**src/rtl/step_run_ctrl_if.sv**
```systemverilog
// Step/run controller handshake bundle.
// Ports: button, run, halt in; step_en, step_cnt, busy out (slave view).
interface step_run_ctrl_if;
    logic        button;
    logic        run;
    logic        halt;
    logic        step_en;
    logic [15:0] step_cnt;
    logic        busy;

    modport master (
        output button,
        output run,
        output halt,
        input  step_en,
        input  step_cnt,
        input  busy
    );

    modport slave (
        input  button,
        input  run,
        input  halt,
        output step_en,
        output step_cnt,
        output busy
    );
endinterface

```
**src/rtl/step_run_ctrl.sv**
```systemverilog
// Debounced single-step / free-run clock-enable generator for a PCPU.
// Ports: clk, reset (async, high); bus: button/run/halt in, step_en/step_cnt/busy out.
module step_run_ctrl #(
    parameter logic [15:0] DB_CYCLES = 16'd50000,
    parameter logic [15:0] RUN_DIV   = 16'd4
) (
    input logic            clk,
    input logic            reset,
    step_run_ctrl_if.slave bus
);

    typedef enum logic [1:0] {
        IDLE,
        CHK_PRESS,
        HELD,
        CHK_REL
    } state_t;

    state_t      state;
    state_t      state_nx;
    logic [15:0] db_cnt;
    logic [15:0] db_cnt_nx;
    logic        press_evt;

    logic        btn_m;
    logic        btn_s;
    logic        run_m;
    logic        run_s;

    logic [15:0] div_cnt;
    logic        div_tc;
    logic        step_nx;
    logic        step_en;
    logic [15:0] step_cnt;

    always_ff @(posedge clk or posedge reset) begin
        if (reset) begin
            btn_m <= 1'b0;
            btn_s <= 1'b0;
            run_m <= 1'b0;
            run_s <= 1'b0;
        end else begin
            btn_m <= bus.button;
            btn_s <= btn_m;
            run_m <= bus.run;
            run_s <= run_m;
        end
    end

    always_ff @(posedge clk or posedge reset) begin
        if (reset) begin
            state  <= IDLE;
            db_cnt <= 16'd0;
        end else begin
            state  <= state_nx;
            db_cnt <= db_cnt_nx;
        end
    end

    always_comb begin
        state_nx  = state;
        db_cnt_nx = db_cnt;
        press_evt = 1'b0;
        unique case (state)
            IDLE: begin
                if (btn_s) begin
                    state_nx  = CHK_PRESS;
                    db_cnt_nx = 16'd0;
                end
            end
            CHK_PRESS: begin
                if (!btn_s) begin
                    state_nx = IDLE;
                end else if (db_cnt == DB_CYCLES - 16'd1) begin
                    state_nx  = HELD;
                    press_evt = 1'b1;
                end else begin
                    db_cnt_nx = db_cnt + 16'd1;
                end
            end
            HELD: begin
                if (!btn_s) begin
                    state_nx  = CHK_REL;
                    db_cnt_nx = 16'd0;
                end
            end
            CHK_REL: begin
                if (btn_s) begin
                    state_nx = HELD;
                end else if (db_cnt == DB_CYCLES - 16'd1) begin
                    state_nx = IDLE;
                end else begin
                    db_cnt_nx = db_cnt + 16'd1;
                end
            end
            default: begin
                state_nx  = IDLE;
                db_cnt_nx = 16'd0;
            end
        endcase
    end

    // Divider parks at 0 in single-step so leaving run mode drops
    // any partial count without producing a pulse.
    assign div_tc = run_s && (div_cnt == RUN_DIV - 16'd1);

    always_ff @(posedge clk or posedge reset) begin
        if (reset) begin
            div_cnt <= 16'd0;
        end else if (!run_s || div_tc) begin
            div_cnt <= 16'd0;
        end else begin
            div_cnt <= div_cnt + 16'd1;
        end
    end

    // Mode selects exactly one pulse source, so a press coinciding
    // with terminal count can never yield two pulses.
    assign step_nx = !bus.halt && (run_s ? div_tc : press_evt);

    always_ff @(posedge clk or posedge reset) begin
        if (reset) begin
            step_en  <= 1'b0;
            step_cnt <= 16'd0;
        end else begin
            step_en  <= step_nx;
            step_cnt <= step_cnt + {15'd0, step_en};
        end
    end

    assign bus.step_en  = step_en;
    assign bus.step_cnt = step_cnt;
    assign bus.busy     = (state != IDLE);

endmodule

```
**src/flat_wrapper.sv**
```systemverilog
// flat-port wrapper written by rule: the top's interface ports become plain ports
module step_run_ctrl_flat 
#(
    parameter logic [15:0] DB_CYCLES = 16'd50000,
    parameter logic [15:0] RUN_DIV   = 16'd4
)
  (clk, reset, bus_button, bus_run, bus_halt, bus_step_en, bus_step_cnt, bus_busy);
  step_run_ctrl_if bus_i ();
  input logic clk;
  input logic reset;
  input wire logic [$bits(bus_i.button)-1:0] bus_button;
  input wire logic [$bits(bus_i.run)-1:0] bus_run;
  input wire logic [$bits(bus_i.halt)-1:0] bus_halt;
  output wire logic [$bits(bus_i.step_en)-1:0] bus_step_en;
  output wire logic [$bits(bus_i.step_cnt)-1:0] bus_step_cnt;
  output wire logic [$bits(bus_i.busy)-1:0] bus_busy;
  assign bus_i.button = bus_button;
  assign bus_i.run = bus_run;
  assign bus_i.halt = bus_halt;
  assign bus_step_en = bus_i.step_en;
  assign bus_step_cnt = bus_i.step_cnt;
  assign bus_busy = bus_i.busy;
  step_run_ctrl #(.DB_CYCLES(DB_CYCLES), .RUN_DIV(RUN_DIV)) u_core (.clk(clk), .reset(reset), .bus(bus_i));
endmodule
```
**config.mk**
```make
export PLATFORM = asap7
export DESIGN_NAME = step_run_ctrl_flat
export DESIGN_NICKNAME = d
export VERILOG_FILES = /design/src/rtl/step_run_ctrl_if.sv /design/src/rtl/step_run_ctrl.sv /design/src/flat_wrapper.sv
export SDC_FILE = /design/constraint.sdc
export NUM_CORES = 1
export LEC_CHECK = 0
export BUFFER_PORTS_ARGS = -buffer_cell BUFx2_ASAP7_75t_R
export CAP_MARGIN = 20
export CORE_MARGIN = 1
export CORE_UTILIZATION = 55
export CORNER = WC
export DETAILED_ROUTE_END_ITERATION = 10
export GPL_ROUTABILITY_DRIVEN = 0
export GPL_TIMING_DRIVEN = 0
export MAX_ROUTING_LAYER = M5
export PLACE_DENSITY = 0.76
export SLEW_MARGIN = 20
export SYNTH_ARGS = -nofsm -noshare
export SYNTH_HDL_FRONTEND = slang
export SYNTH_SLANG_ARGS = --single-unit
```
**constraint.sdc**
```tcl
# times in ps, capacitances in fF
create_clock -name clk -period 740 [get_ports clk]
set_input_delay 111 -clock clk [delete_from_list [all_inputs] [get_ports clk]]
set_output_delay 111 -clock clk [all_outputs]
set_load 0.5 [all_outputs]
```
==> results_tabular.tex, run 1 <==
\begin{tabular}{lr}
\hline
Metric & Value \\
\hline
\multicolumn{2}{l}{\textbf{Die}} \\
Starting density of the core & a little under three fifths \\
Count of pins on the block boundary & 23 \\
Die extent in y & 10.6 um \\
Die Width & 10.6 um \\
Floorplan die area & around 110 um\^{}2 \\
Number of standard-cell rows in the floorplan & 31 \\
Placeable core region & between 70 and 80 um\^{}2 \\
\multicolumn{2}{l}{\textbf{Min path}} \\
Worst hold-check path type & in -> async \\
\multicolumn{2}{l}{\textbf{Drt}} \\
Starting DRC count in detailed routing & 98 \\
Routed via count & 2678 \\
Detailed-route vias per instance & 6.36 \\
Pre-Repair DR Iteration Count & 3 \\
M4 WL post-DR & 50 um \\
Number of nets still failing antenna checks after routing & 0 \\
Post-route M2 wirelength & 260 um \\
DRC errors left & 0 \\
Total Wirelength & 677 um \\
Routed length per placed instance & 1.61 um \\
Uppermost layer routed & M5 \\
M3 routed wirelength & 352 um \\
\multicolumn{2}{l}{\textbf{Power and ir drop}} \\
Proportion of power drawn by flip-flops and latches & 51.3\% \\
Net switching power & approximately 0.000035 W \\
PnR Total Power & 0.0000950 W \\
P\_int & a little under 0.00006 W \\
Cell leakage power & 475 nW \\
Comb pwr share & 16.6\% \\
Clk network pwr share & around a third \\
Switching share of power & 36.9\% \\
Power density normalized to cell area & 1980 nW/um\^{}2 \\
Largest vdd supply drop & 0.751 mV \\
\multicolumn{2}{l}{\textbf{Final layout}} \\
Fraction of final layout cells sized beyond drive strength 1 & 23.7\% \\
Growth of design area from synthesis to finish & 17.9\% \\
Number of diodes & 0 \\
Filler Cells Inserted & 386 \\
Area of combinational cells with multiple inputs & roughly 18 um\^{}2 \\
Number of nets at the end of the flow & 363 \\
Area occupied by registers & 20.8 um\^{}2 \\
Commonest non-fill, non-tap cells in the layout & DFFASRHQNx1 (55), TIEHIx1 (55), INVx1 (39) \\
\multicolumn{2}{l}{\textbf{Yosys}} \\
Cell accounting for the most synthesized area & DFFASRHQNx1 \\
Gate count after technology mapping & 271 \\
Post-synth top area share & 51.1\% \\
Synth Cell Area & 40.8 um\^{}2 \\
Register area share after synthesis & slightly above 50\% \\
Register bit total from synthesis & 55 \\
Yosys warning total & 1 \\
Synthesized area divided by synthesized cell count & $\sim$0.15 um\^{}2 \\
Area contributors post-synth & DFFASRHQNx1 (51\%), OAI21x1 (4.6\%), INVx1 (4.3\%) \\
Number of different library cells in the post-synthesis netlist & 30 \\
\multicolumn{2}{l}{\textbf{Critical path}} \\
Worst-path fanout max & 7 \\
Reg2Reg Depth & 5 \\
Data arrival time of the critical path & between 600 and 700 ps \\
Critical R2R Launch & u\_core.div\_cnt[0] \\
Crit Path Class & reg -> reg \\
Launching element of the worst setup path & u\_core.div\_cnt[0] \\
Startpoint kind of the worst setup timing path & flip-flop \\
Endpoint kind of the worst setup timing path & flip-flop \\
Endpoint required time on the critical path & about 810 ps \\
\multicolumn{2}{l}{\textbf{STA}} \\
Post-route setup TNS & 0 ps \\
RSZ-0062 raised after global routing & no \\
Max Freq & 1820 MHz \\
Final setup viols & 0 \\
Portion of the clock cycle consumed by the worst path in the final layout & about 74\% \\
Worst clock skew & 12.0 ps \\
Total count of hold-check failures in the final report & 0 \\
Min Clock Period, post-route & 548 ps \\
Worst-margin pin slew & between 90 and 100 ps \\
Worst hold slack & 18.7 ps \\
Slew Limit Headroom & 69.1\% \\
Max Slew Vio Count & 0 \\
\multicolumn{2}{l}{\textbf{Global routing}} \\
Global-route wire length before repair & 1.14 mm \\
Vias in the first global route & 2505 \\
All-Layer GR Usage & 10.1\% \\
Pin count of the biggest net entering global routing & 25 \\
GRT overflow & 0 \\
\multicolumn{2}{l}{\textbf{Clock network}} \\
Buffers from clock root to sink, at most & 2 \\
H-tree Lvls & 2 \\
Root buffer cell & BUFx2 \\
Clock tree from TritonCTS & done \\
Clock tree sinks & 55 \\
Reg clk slew, reported paths & 80 ps \\
Total CTS buffers & 5 \\
Post-cts gate resize count & 0 \\
Clock insertion delay at the later pin of the skew report & 91 ps \\
\multicolumn{2}{l}{\textbf{Run}} \\
Reported max-cap violation count & 0 \\
\multicolumn{2}{l}{\textbf{Place}} \\
Number of I/O port buffers & 22 \\
Detailed placement HPWL & around 510 um \\
\multicolumn{2}{l}{\textbf{Outcome}} \\
Status & completed \\
\hline
\end{tabular}
## timing repair
| action | 4_1_cts | 5_1_grt |
|---|---|---|
| hold buffers | 0 | 2 |
| endpoints found under the setup margin | 0 | 0 |
| hold endpoints to repair | 0 | 2 |
| setup buffers | 0 | 0 |
## final cells by class
| type | instances | area share (%) |
|---|---|---|
| Multi-Input combinational cell | 167 | 36.5 |
| Tap cell | 62 | 3.76 |
| Tie cell | 55 | 5.01 |
| Buffer | 7 | 1.09 |
| Clock buffer | 5 | 0.758 |
| Timing Repair Buffer | 26 | 4.67 |
| Sequential cell | 55 | 43.4 |
| Inverter | 41 | 3.82 |
| Clock inverter | 3 | 1.00 |
## logic make-up after synthesis
kind of cell	share of synthesized area (%)
AO/OA/AOI/OAI	10.1
XOR/XNOR	5.97
buffers and inverters	5.72
flip-flops	51.1
other	0.107
AND/OR/NAND/NOR	27.0
## worst max-delay path, cell delays in order, from the launching register on
cell and delay (ps):
DFFASRHQNx1 140, OR5x1 98, OR5x1 110, OR4x1 87, XOR2x2 59, AND2x2 28
## metal layers
layer / vias up / global-route usage (%)
M4: 11 / 1.81
M2: 1506 / 17.5
M6: 0 / -
M1: 1042 / -
M5: 0 / 2.11
M3: 119 / 16.4
M7: - / -
## power by group through the flow
stage / combinational [W] / clock [W] / sequential (W)
after detailed placement: 0.0000156 / 0 / 0.0000501
after global placement: 0.0000147 / 0 / 0.0000502
after floorplan: 0.0000120 / 0 / 0.0000496
after global routing: 0.0000168 / 0.0000329 / 0.0000491
after CTS: 0.0000156 / 0.0000311 / 0.0000487
final: 0.0000158 / 0.0000305 / 0.0000488
## final timing paths
kind / endpoint / slack (ps)
min reg2reg: u_core.btn_s / 65
min: u_core.db_cnt[3] / 19
min in group clk: u_core.btn_m / 33
max: u_core.div_cnt[14] / 192
max in group asynchronous: u_core.div_cnt[10] / 617
max reg2reg: u_core.div_cnt[14] / 192
## through the flow
stage | std cells | utilization, % | worst slack (ps) | instance area, um^2
finish | 421 | 67.3 | 192 | 48.1
global route | 421 | 67.3 | 179 | 48.1
CTS | 419 | 67.1 | 191 | 47.9
detailed placement | 411 | 65.9 | 206 | 47.1
global placement | 409 | 65.2 | 213 | 46.5
floorplan | 325 | - | 235 | 43.1
## state kept, by name, summed over array words and instances (netlist names)
| signal | flops |
|---|---|
| u_core.btn_m | 1 |
| u_core.btn_s | 1 |
| u_core.bus.step_cnt | 16 |
| u_core.bus.step_en | 1 |
| u_core.db_cnt | 16 |
| u_core.div_cnt | 16 |
| u_core.run_m | 1 |
| u_core.run_s | 1 |
| u_core.state | 2 |
## cell usage after synthesis, drive strengths merged
cell type / instances
AND2: 11
AND3: 16
AND4: 8
AND5: 6
AO21: 5
AO22: 4
AO221: 2
AOI21: 5
BUF: 7
DFFASRHQN: 55
INV: 41
NAND2: 15
NOR2: 10
NOR3: 1
OA21: 4
OAI21: 16
OR2: 10
OR3: 18
OR4: 13
OR5: 8
TIEHI: 1
XNOR2: 11
XOR2: 4
No activity file was read; power rests on OpenSTA's default activity.
==> run 2: changes to the inputs <==
Settings changed: ABC_AREA from default to 1, PLACE_DENSITY 0.76 to 0.78.
Clock period 740 ps to 500 ps, I/O delays scaled along.
==> run 2 against run 1 <==
Non-clock buffer count rose by 3; first-iteration DRC count shrank 19%; power increased by 54%; wire length is 5.6% higher; largest power group unchanged; critical endpoint is now u_core.db_cnt[15]; via count increased by 10%; clock power is 60% higher; final area rose by 16%; critical path type unchanged.
==> results_tabular.tex, run 2 <==
\begin{tabular}{lr}
\hline
Metric & Value \\
\hline
\multicolumn{2}{l}{\textbf{Critical path}} \\
Max stage delay cell, worst path & DFFASRHQNx1 \\
Launching element of the worst setup path & u\_core.db\_cnt[0] \\
Cell-by-cell listing of the critical path & NOR2x2, NAND2x2, NOR2x2, NAND3x2, NAND2x2, BUFx12f, OAI21x1 \\
Worst-path fanout max & 10 \\
Endpoint kind of the worst setup timing path & flip-flop \\
Termination of the worst setup path & u\_core.db\_cnt[15] \\
Setup slack on the worst flop-to-flop path & 22 ps \\
Data arrival time of the critical path & 542 ps \\
R2r endpoint & u\_core.db\_cnt[15] \\
Critical R2R Launch & u\_core.db\_cnt[0] \\
Crit Path Class & reg -> reg \\
Startpoint kind of the worst setup timing path & flip-flop \\
Endpoint required time on the critical path & 564 ps \\
Reg2Reg Depth & 7 \\
Biggest cell delay along the critical path & between 100 and 150 ps \\
\multicolumn{2}{l}{\textbf{Final layout}} \\
Largest registers ranked by flip-flop count & u\_core.bus.step\_cnt x16, u\_core.db\_cnt x16, u\_core.div\_cnt x16 \\
Fraction of final layout cells sized beyond drive strength 1 & 22.6\% \\
Growth of design area from synthesis to finish & 16.1\% \\
Number of diodes & 0 \\
Number of nets at the end of the flow & 443 \\
Commonest non-fill, non-tap cells in the layout & INVx1 (56), DFFASRHQNx1 (55), TIEHIx1 (55) \\
Most common cell after layout, fill and taps aside & INVx1 \\
Post-route core utilization & 65.4\% \\
\multicolumn{2}{l}{\textbf{Yosys}} \\
Most numerous cell types in the synthesized netlist & INVx1 (57), DFFASRHQNx1 (55), NOR2x1 (48) \\
Post-synth top area share & between 40\% and 50\% \\
Number of different library cells in the post-synthesis netlist & 26 \\
Gate count after technology mapping & approximately 350 \\
Synth Cell Area & between 40 and 50 um\^{}2 \\
Synthesized area divided by synthesized cell count & 0.139 um\^{}2 \\
Yosys warning total & 1 \\
Cell accounting for the most synthesized area & DFFASRHQNx1 \\
Area contributors post-synth & DFFASRHQNx1 (43\%), NOR2x1 (8.7\%), NAND2x1 (7.5\%) \\
Top flip-flop cell by instance count after synthesis & DFFASRHQNx1 \\
Post-synthesis async set-or-reset flop share & 100\% \\
Register area share after synthesis & 43.4\% \\
Register bit total from synthesis & 55 \\
Most frequently used cell type in the post-synthesis netlist & INVx1 \\
\multicolumn{2}{l}{\textbf{STA}} \\
Portion of the clock cycle consumed by the worst path in the final layout & $\sim$96\% \\
Max Freq & 2090 MHz \\
Worst-margin pin slew & roughly 110 ps \\
RSZ-0062 raised after global routing & no \\
Min Clock Period, post-route & 478 ps \\
Worst hold slack & about 7.3 ps \\
Post-route setup TNS & 0 ps \\
Total count of hold-check failures in the final report & 0 \\
Slew Limit Headroom & about two thirds \\
Max Slew Vio Count & 0 \\
Final setup viols & 0 \\
Worst clock skew & 12.8 ps \\
\multicolumn{2}{l}{\textbf{Die}} \\
Floorplan die area & 129 um\^{}2 \\
Die Width & $\sim$11 um \\
Die extent in y & 11.3 um \\
Placeable core region & about 85 um\^{}2 \\
Starting density of the core & a little under three fifths \\
Count of pins on the block boundary & 23 \\
Number of standard-cell rows in the floorplan & 34 \\
\multicolumn{2}{l}{\textbf{Global routing}} \\
Global-route wire length before repair & 1.22 mm \\
All-Layer GR Usage & 9.55\% \\
GRT overflow & 0 \\
Pin count of the biggest net entering global routing & 26 \\
Vias in the first global route & 2813 \\
\multicolumn{2}{l}{\textbf{Clock network}} \\
Reg clk slew, reported paths & just over 80 ps \\
Total CTS buffers & 5 \\
Root buffer cell & BUFx2 \\
Clock insertion delay at the later pin of the skew report & 92 ps \\
Post-cts gate resize count & 0 \\
H-tree Lvls & 2 \\
Clock tree sinks & between 50 and 60 \\
Buffers from clock root to sink, at most & 2 \\
Clock tree from TritonCTS & done \\
\multicolumn{2}{l}{\textbf{Place}} \\
Detailed placement HPWL & 556 um \\
Number of I/O port buffers & 22 \\
\multicolumn{2}{l}{\textbf{Power and ir drop}} \\
Largest vdd supply drop & 1.30 mV \\
Cell leakage power & 561 nW \\
PnR Total Power & 0.000146 W \\
Power density normalized to cell area & around 2600 nW/um\^{}2 \\
\multicolumn{2}{l}{\textbf{Min path}} \\
Worst hold-check path type & in -> async \\
\multicolumn{2}{l}{\textbf{Drt}} \\
Detailed-route vias per instance & 5.81 \\
DRC errors left & 0 \\
Routed length per placed instance & 1.41 um \\
Total Wirelength & between 700 and 800 um \\
Routed via count & 2947 \\
Number of nets still failing antenna checks after routing & 0 \\
Pre-Repair DR Iteration Count & 4 \\
Starting DRC count in detailed routing & 79 \\
\multicolumn{2}{l}{\textbf{Run}} \\
Reported max-cap violation count & 0 \\
\multicolumn{2}{l}{\textbf{Outcome}} \\
Status & completed \\
\hline
\end{tabular}
==> run 2: critical path, delay by kind of cell, from the launching register on <==
family	cells	cell delay (ps)
AOI/OAI and AO/OA	1	21
buffers and inverters	1	49
DFF	1	140
and+or+nand+nor	5	232
==> run 2: kinds of logic after synthesis <==
| kind of cell | count (synthesis) | share of synthesized area, % |
|---|---|---|
| simple gates | 162 | 33.4 |
| buf+inv | 63 | 6.47 |
| flops | 55 | 43.4 |
| compound gates | 48 | 10.9 |
| xor+xnor | 17 | 5.68 |
| other cells | 1 | 0.0911 |
==> run 2: area by class of cell <==
class | instances | area (um^2)
Inverter | 58 | 2.58
Fill cell | 460 | 29.5
Tap cell | 68 | 1.98
Tie cell | 55 | 2.41
Sequential cell | 55 | 20.8
Clock buffer | 6 | 0.539
Buffer | 5 | 0.554
Timing Repair Buffer | 31 | 2.61
Clock inverter | 2 | 0.190
Multi-Input combinational cell | 227 | 24.0
==> run 2: report_power, final <==
| group | internal, W | switching, W | leakage [nW] | total (W) |
|---|---|---|---|---|
| registers | 0.0000665 | 0.00000465 | 105 | 0.0000712 |
| clock network | 0.0000155 | 0.0000331 | 11.2 | 0.0000487 |
| logic | 0.0000117 | 0.0000141 | 445 | 0.0000263 |
==> run 2: stage by stage <==
step                      cell area (um^2)  setup slack (ps)  std cells
after floorplan                       50.4              76.4        400
after global placement                54.0              45.0        490
after detailed placement              54.5              37.2        492
after CTS                             55.7              23.9        507
after global routing                  55.7              4.01        507
final                                 55.7              21.7        507
==> run 2: worst min path at each step <==
| stage | start | end | slack (ps) | depth (start not counted) |
|---|---|---|---|---|
| 6_report | reset | u_core.db_cnt[8] | 7 | 3 |
| 5_1_grt | reset | u_core.db_cnt[8] | 3 | 3 |
| 4_1_cts | reset | u_core.db_cnt[8] | 7 | 3 |
| 3_5_place_dp | u_core.run_m | u_core.run_s | 68 | 1 |
| 3_3_place_gp | u_core.btn_m | u_core.btn_s | 69 | 1 |
| 2_1_floorplan | bus_button | u_core.btn_m | 56 | 0 |
==> run 2: metal layers <==
| metal | up-vias | global-route usage (%) | wire length [um] |
|---|---|---|---|
| M7 | - | - | 0 |
| M6 | 0 | - | 0 |
| M5 | 0 | 2.07 | 10 |
| M4 | 6 | 1.45 | 51 |
| M3 | 105 | 15.1 | 361 |
| M2 | 1633 | 17.2 | 291 |
| M1 | 1203 | - | - |
==> run 2: what timing repair did <==
action | in CTS | in global routing
endpoints found under the hold margin | 17 | 0
setup buffers | 0 | 0
hold buffers | 7 | 0
==> run 3: changes to the inputs <==
Settings changed: PLACE_DENSITY 0.78 to default, PLACE_DENSITY_LB_ADDON from default to 0.25.
==> run 3 against run 2 <==
Maximum frequency down 0.52%; first-iteration DRC count down 39%; clock power down 1%; worst setup slack worse by 2.5 ps; sequential power about the same; sequential share of layout area about the same; critical path type unchanged; largest cell class unchanged; largest power group unchanged.
==> results_tabular.tex, run 3 (synthesis results as in run 2) <==
\begin{tabular}{lr}
\hline
Metric & Value \\
\hline
\multicolumn{2}{l}{\textbf{Die}} \\
Floorplan die area & 129 um\^{}2 \\
Placeable core region & 85.3 um\^{}2 \\
Count of pins on the block boundary & 23 \\
Die Width & roughly 11 um \\
Starting density of the core & 56.3\% \\
Number of standard-cell rows in the floorplan & 34 \\
Die extent in y & 11.3 um \\
\multicolumn{2}{l}{\textbf{Drt}} \\
Detailed-route vias per instance & $\sim$6 \\
Routed via count & $\sim$3.0k \\
Total Wirelength & 731 um \\
Starting DRC count in detailed routing & 48 \\
Pre-Repair DR Iteration Count & 4 \\
Number of nets still failing antenna checks after routing & 0 \\
DRC errors left & 0 \\
Routed length per placed instance & roughly 1.4 um \\
\multicolumn{2}{l}{\textbf{STA}} \\
Worst clock skew & 10.9 ps \\
Setup WS post-layout & approximately 19 ps \\
Worst hold slack & 16.3 ps \\
Portion of the clock cycle consumed by the worst path in the final layout & 96.2\% \\
RSZ-0062 raised after global routing & no \\
Max Slew Vio Count & 0 \\
Max Freq & 2080 MHz \\
Slew Limit Headroom & 64.4\% \\
Final setup viols & 0 \\
Worst-margin pin slew & about 110 ps \\
Post-route setup TNS & 0 ps \\
Total count of hold-check failures in the final report & 0 \\
Min Clock Period, post-route & roughly 480 ps \\
\multicolumn{2}{l}{\textbf{Power and ir drop}} \\
Comb pwr share & a little under a fifth \\
P\_int & 0.0000943 W \\
Net switching power & 0.0000512 W \\
Clk network pwr share & 33.0\% \\
Largest vdd supply drop & 1.13 mV \\
Power density normalized to cell area & 2620 nW/um\^{}2 \\
Cell leakage power & about 560 nW \\
Proportion of power drawn by flip-flops and latches & 48.9\% \\
Switching share of power & a little over a third \\
\multicolumn{2}{l}{\textbf{Critical path}} \\
Biggest cell delay along the critical path & 141 ps \\
Critical R2R Launch & u\_core.db\_cnt[0] \\
Endpoint required time on the critical path & 563 ps \\
Setup slack on the worst flop-to-flop path & 19 ps \\
Worst-path fanout max & 10 \\
Reg2Reg Depth & 7 \\
Startpoint kind of the worst setup timing path & flip-flop \\
Endpoint kind of the worst setup timing path & flip-flop \\
Crit Path Class & reg -> reg \\
R2r endpoint & u\_core.db\_cnt[9] \\
Data arrival time of the critical path & 543 ps \\
Cell-by-cell listing of the critical path & NOR2x2, NAND2x2, NOR2x2, NAND3x2, NAND2x2, BUFx12f, OAI21x1 \\
Max stage delay cell, worst path & DFFASRHQNx1 \\
\multicolumn{2}{l}{\textbf{Final layout}} \\
Number of nets at the end of the flow & 443 \\
Area occupied by registers & 20.8 um\^{}2 \\
Area of combinational cells with multiple inputs & 24.0 um\^{}2 \\
Filler Cells Inserted & 468 \\
Largest registers ranked by flip-flop count & u\_core.bus.step\_cnt x16, u\_core.db\_cnt x16, u\_core.div\_cnt x16 \\
Most common cell after layout, fill and taps aside & INVx1 \\
Growth of design area from synthesis to finish & 16.0\% \\
Number of diodes & 0 \\
Fraction of final layout cells sized beyond drive strength 1 & 22.6\% \\
Commonest non-fill, non-tap cells in the layout & INVx1 (56), DFFASRHQNx1 (55), TIEHIx1 (55) \\
\multicolumn{2}{l}{\textbf{Global routing}} \\
Vias in the first global route & between 2k and 3k \\
Global-route wire length before repair & 1.28 mm \\
Pin count of the biggest net entering global routing & 22 \\
GRT overflow & 0 \\
All-Layer GR Usage & 9.97\% \\
\multicolumn{2}{l}{\textbf{Clock network}} \\
Reg clk slew, reported paths & 77 ps \\
Post-CTS Hold Fix Bufs & 6 \\
Number of buffers inserted by post-CTS setup repair & 0 \\
H-tree Lvls & 2 \\
Buffers from clock root to sink, at most & 2 \\
Clock tree sinks & 55 \\
Post-cts gate resize count & 0 \\
Clock insertion delay at the later pin of the skew report & 89 ps \\
Clock tree from TritonCTS & done \\
Total CTS buffers & 5 \\
Root buffer cell & BUFx2 \\
\multicolumn{2}{l}{\textbf{Run}} \\
Reported max-cap violation count & 0 \\
\multicolumn{2}{l}{\textbf{Outcome}} \\
Status & completed \\
\multicolumn{2}{l}{\textbf{Place}} \\
Number of I/O port buffers & 22 \\
Post-placement worst setup slack & between 30 and 40 ps \\
Detailed placement HPWL & 564 um \\
\multicolumn{2}{l}{\textbf{Min path}} \\
Worst hold-check path type & in -> async \\
\hline
\end{tabular}
-- run 3: cell types whose count changed in the layout (fill, tap and decap cells not counted), sizes merged --
cell / before / now
BUF: 42 / 43
INV: 60 / 59
-- run 3: worst max-delay path: cells and delay by family, from the launching register on --
family,cells,cell delay (ps)
and+or+nand+nor,5,237
buffers and inverters,1,48
AOI/OAI and AO/OA,1,21
DFF,1,141
-- run 3: layout make-up --
class / instances / share of cell area (%)
clock inverter: 1 / 0.183
clock buffer: 7 / 1.10
multi-input combinational: 227 / 43.1
buffer: 5 / 0.994
sequential: 55 / 37.4
tie: 55 / 4.32
tap: 68 / 3.56
timing repair buffer: 31 / 4.68
inverter: 58 / 4.63
-- run 3: power by group through the flow --
| stage | clock network (W) | logic (W) | registers, W |
|---|---|---|---|
| 6_report | 0.0000482 | 0.0000264 | 0.0000714 |
| 5_1_grt | 0.0000517 | 0.0000281 | 0.0000718 |
| 4_1_cts | 0.0000495 | 0.0000264 | 0.0000715 |
| 3_5_place_dp | 0 | 0.0000257 | 0.0000735 |
| 3_3_place_gp | 0 | 0.0000243 | 0.0000734 |
| 2_1_floorplan | 0 | 0.0000198 | 0.0000730 |
-- run 3: worst max-delay path by stage --
| stage | from | to | slack (ps) |
|---|---|---|---|
| after floorplan | u_core.db_cnt[0] | u_core.db_cnt[12] | 76 |
| after global placement | u_core.db_cnt[0] | u_core.db_cnt[15] | 39 |
| after detailed placement | u_core.db_cnt[0] | u_core.db_cnt[12] | 35 |
| after CTS | u_core.db_cnt[0] | u_core.db_cnt[9] | 20 |
| after global routing | u_core.db_cnt[0] | u_core.db_cnt[9] | 6 |
| final | u_core.db_cnt[0] | u_core.db_cnt[9] | 19 |
-- run 3: metrics by stage --
stage | utilization [%] | power (W) | cell area [um^2] | std cells
2_1_floorplan | - | 0.0000928 | 50.4 | 400
4_1_cts | 65.3 | 0.000147 | 55.7 | 506
3_3_place_gp | 63.3 | 0.0000978 | 54.0 | 490
5_1_grt | 65.4 | 0.000152 | 55.7 | 507
6_report | 65.4 | 0.000146 | 55.7 | 507
3_5_place_dp | 63.9 | 0.0000992 | 54.5 | 492
-- run 3: routing by layer --
| layer | global-route usage, % | wire [um] | share of wire [%] | up-vias |
|---|---|---|---|---|
| M7 | - | 0 | 0 | - |
| M5 | 1.73 | 8 | 1.1 | 0 |
| M4 | 1.77 | 59 | 8.1 | 9 |
| M6 | - | 0 | 0 | 0 |
| M1 | - | - | - | 1203 |
| M3 | 15.3 | 370 | 51 | 98 |
| M2 | 18.6 | 293 | 40 | 1698 |
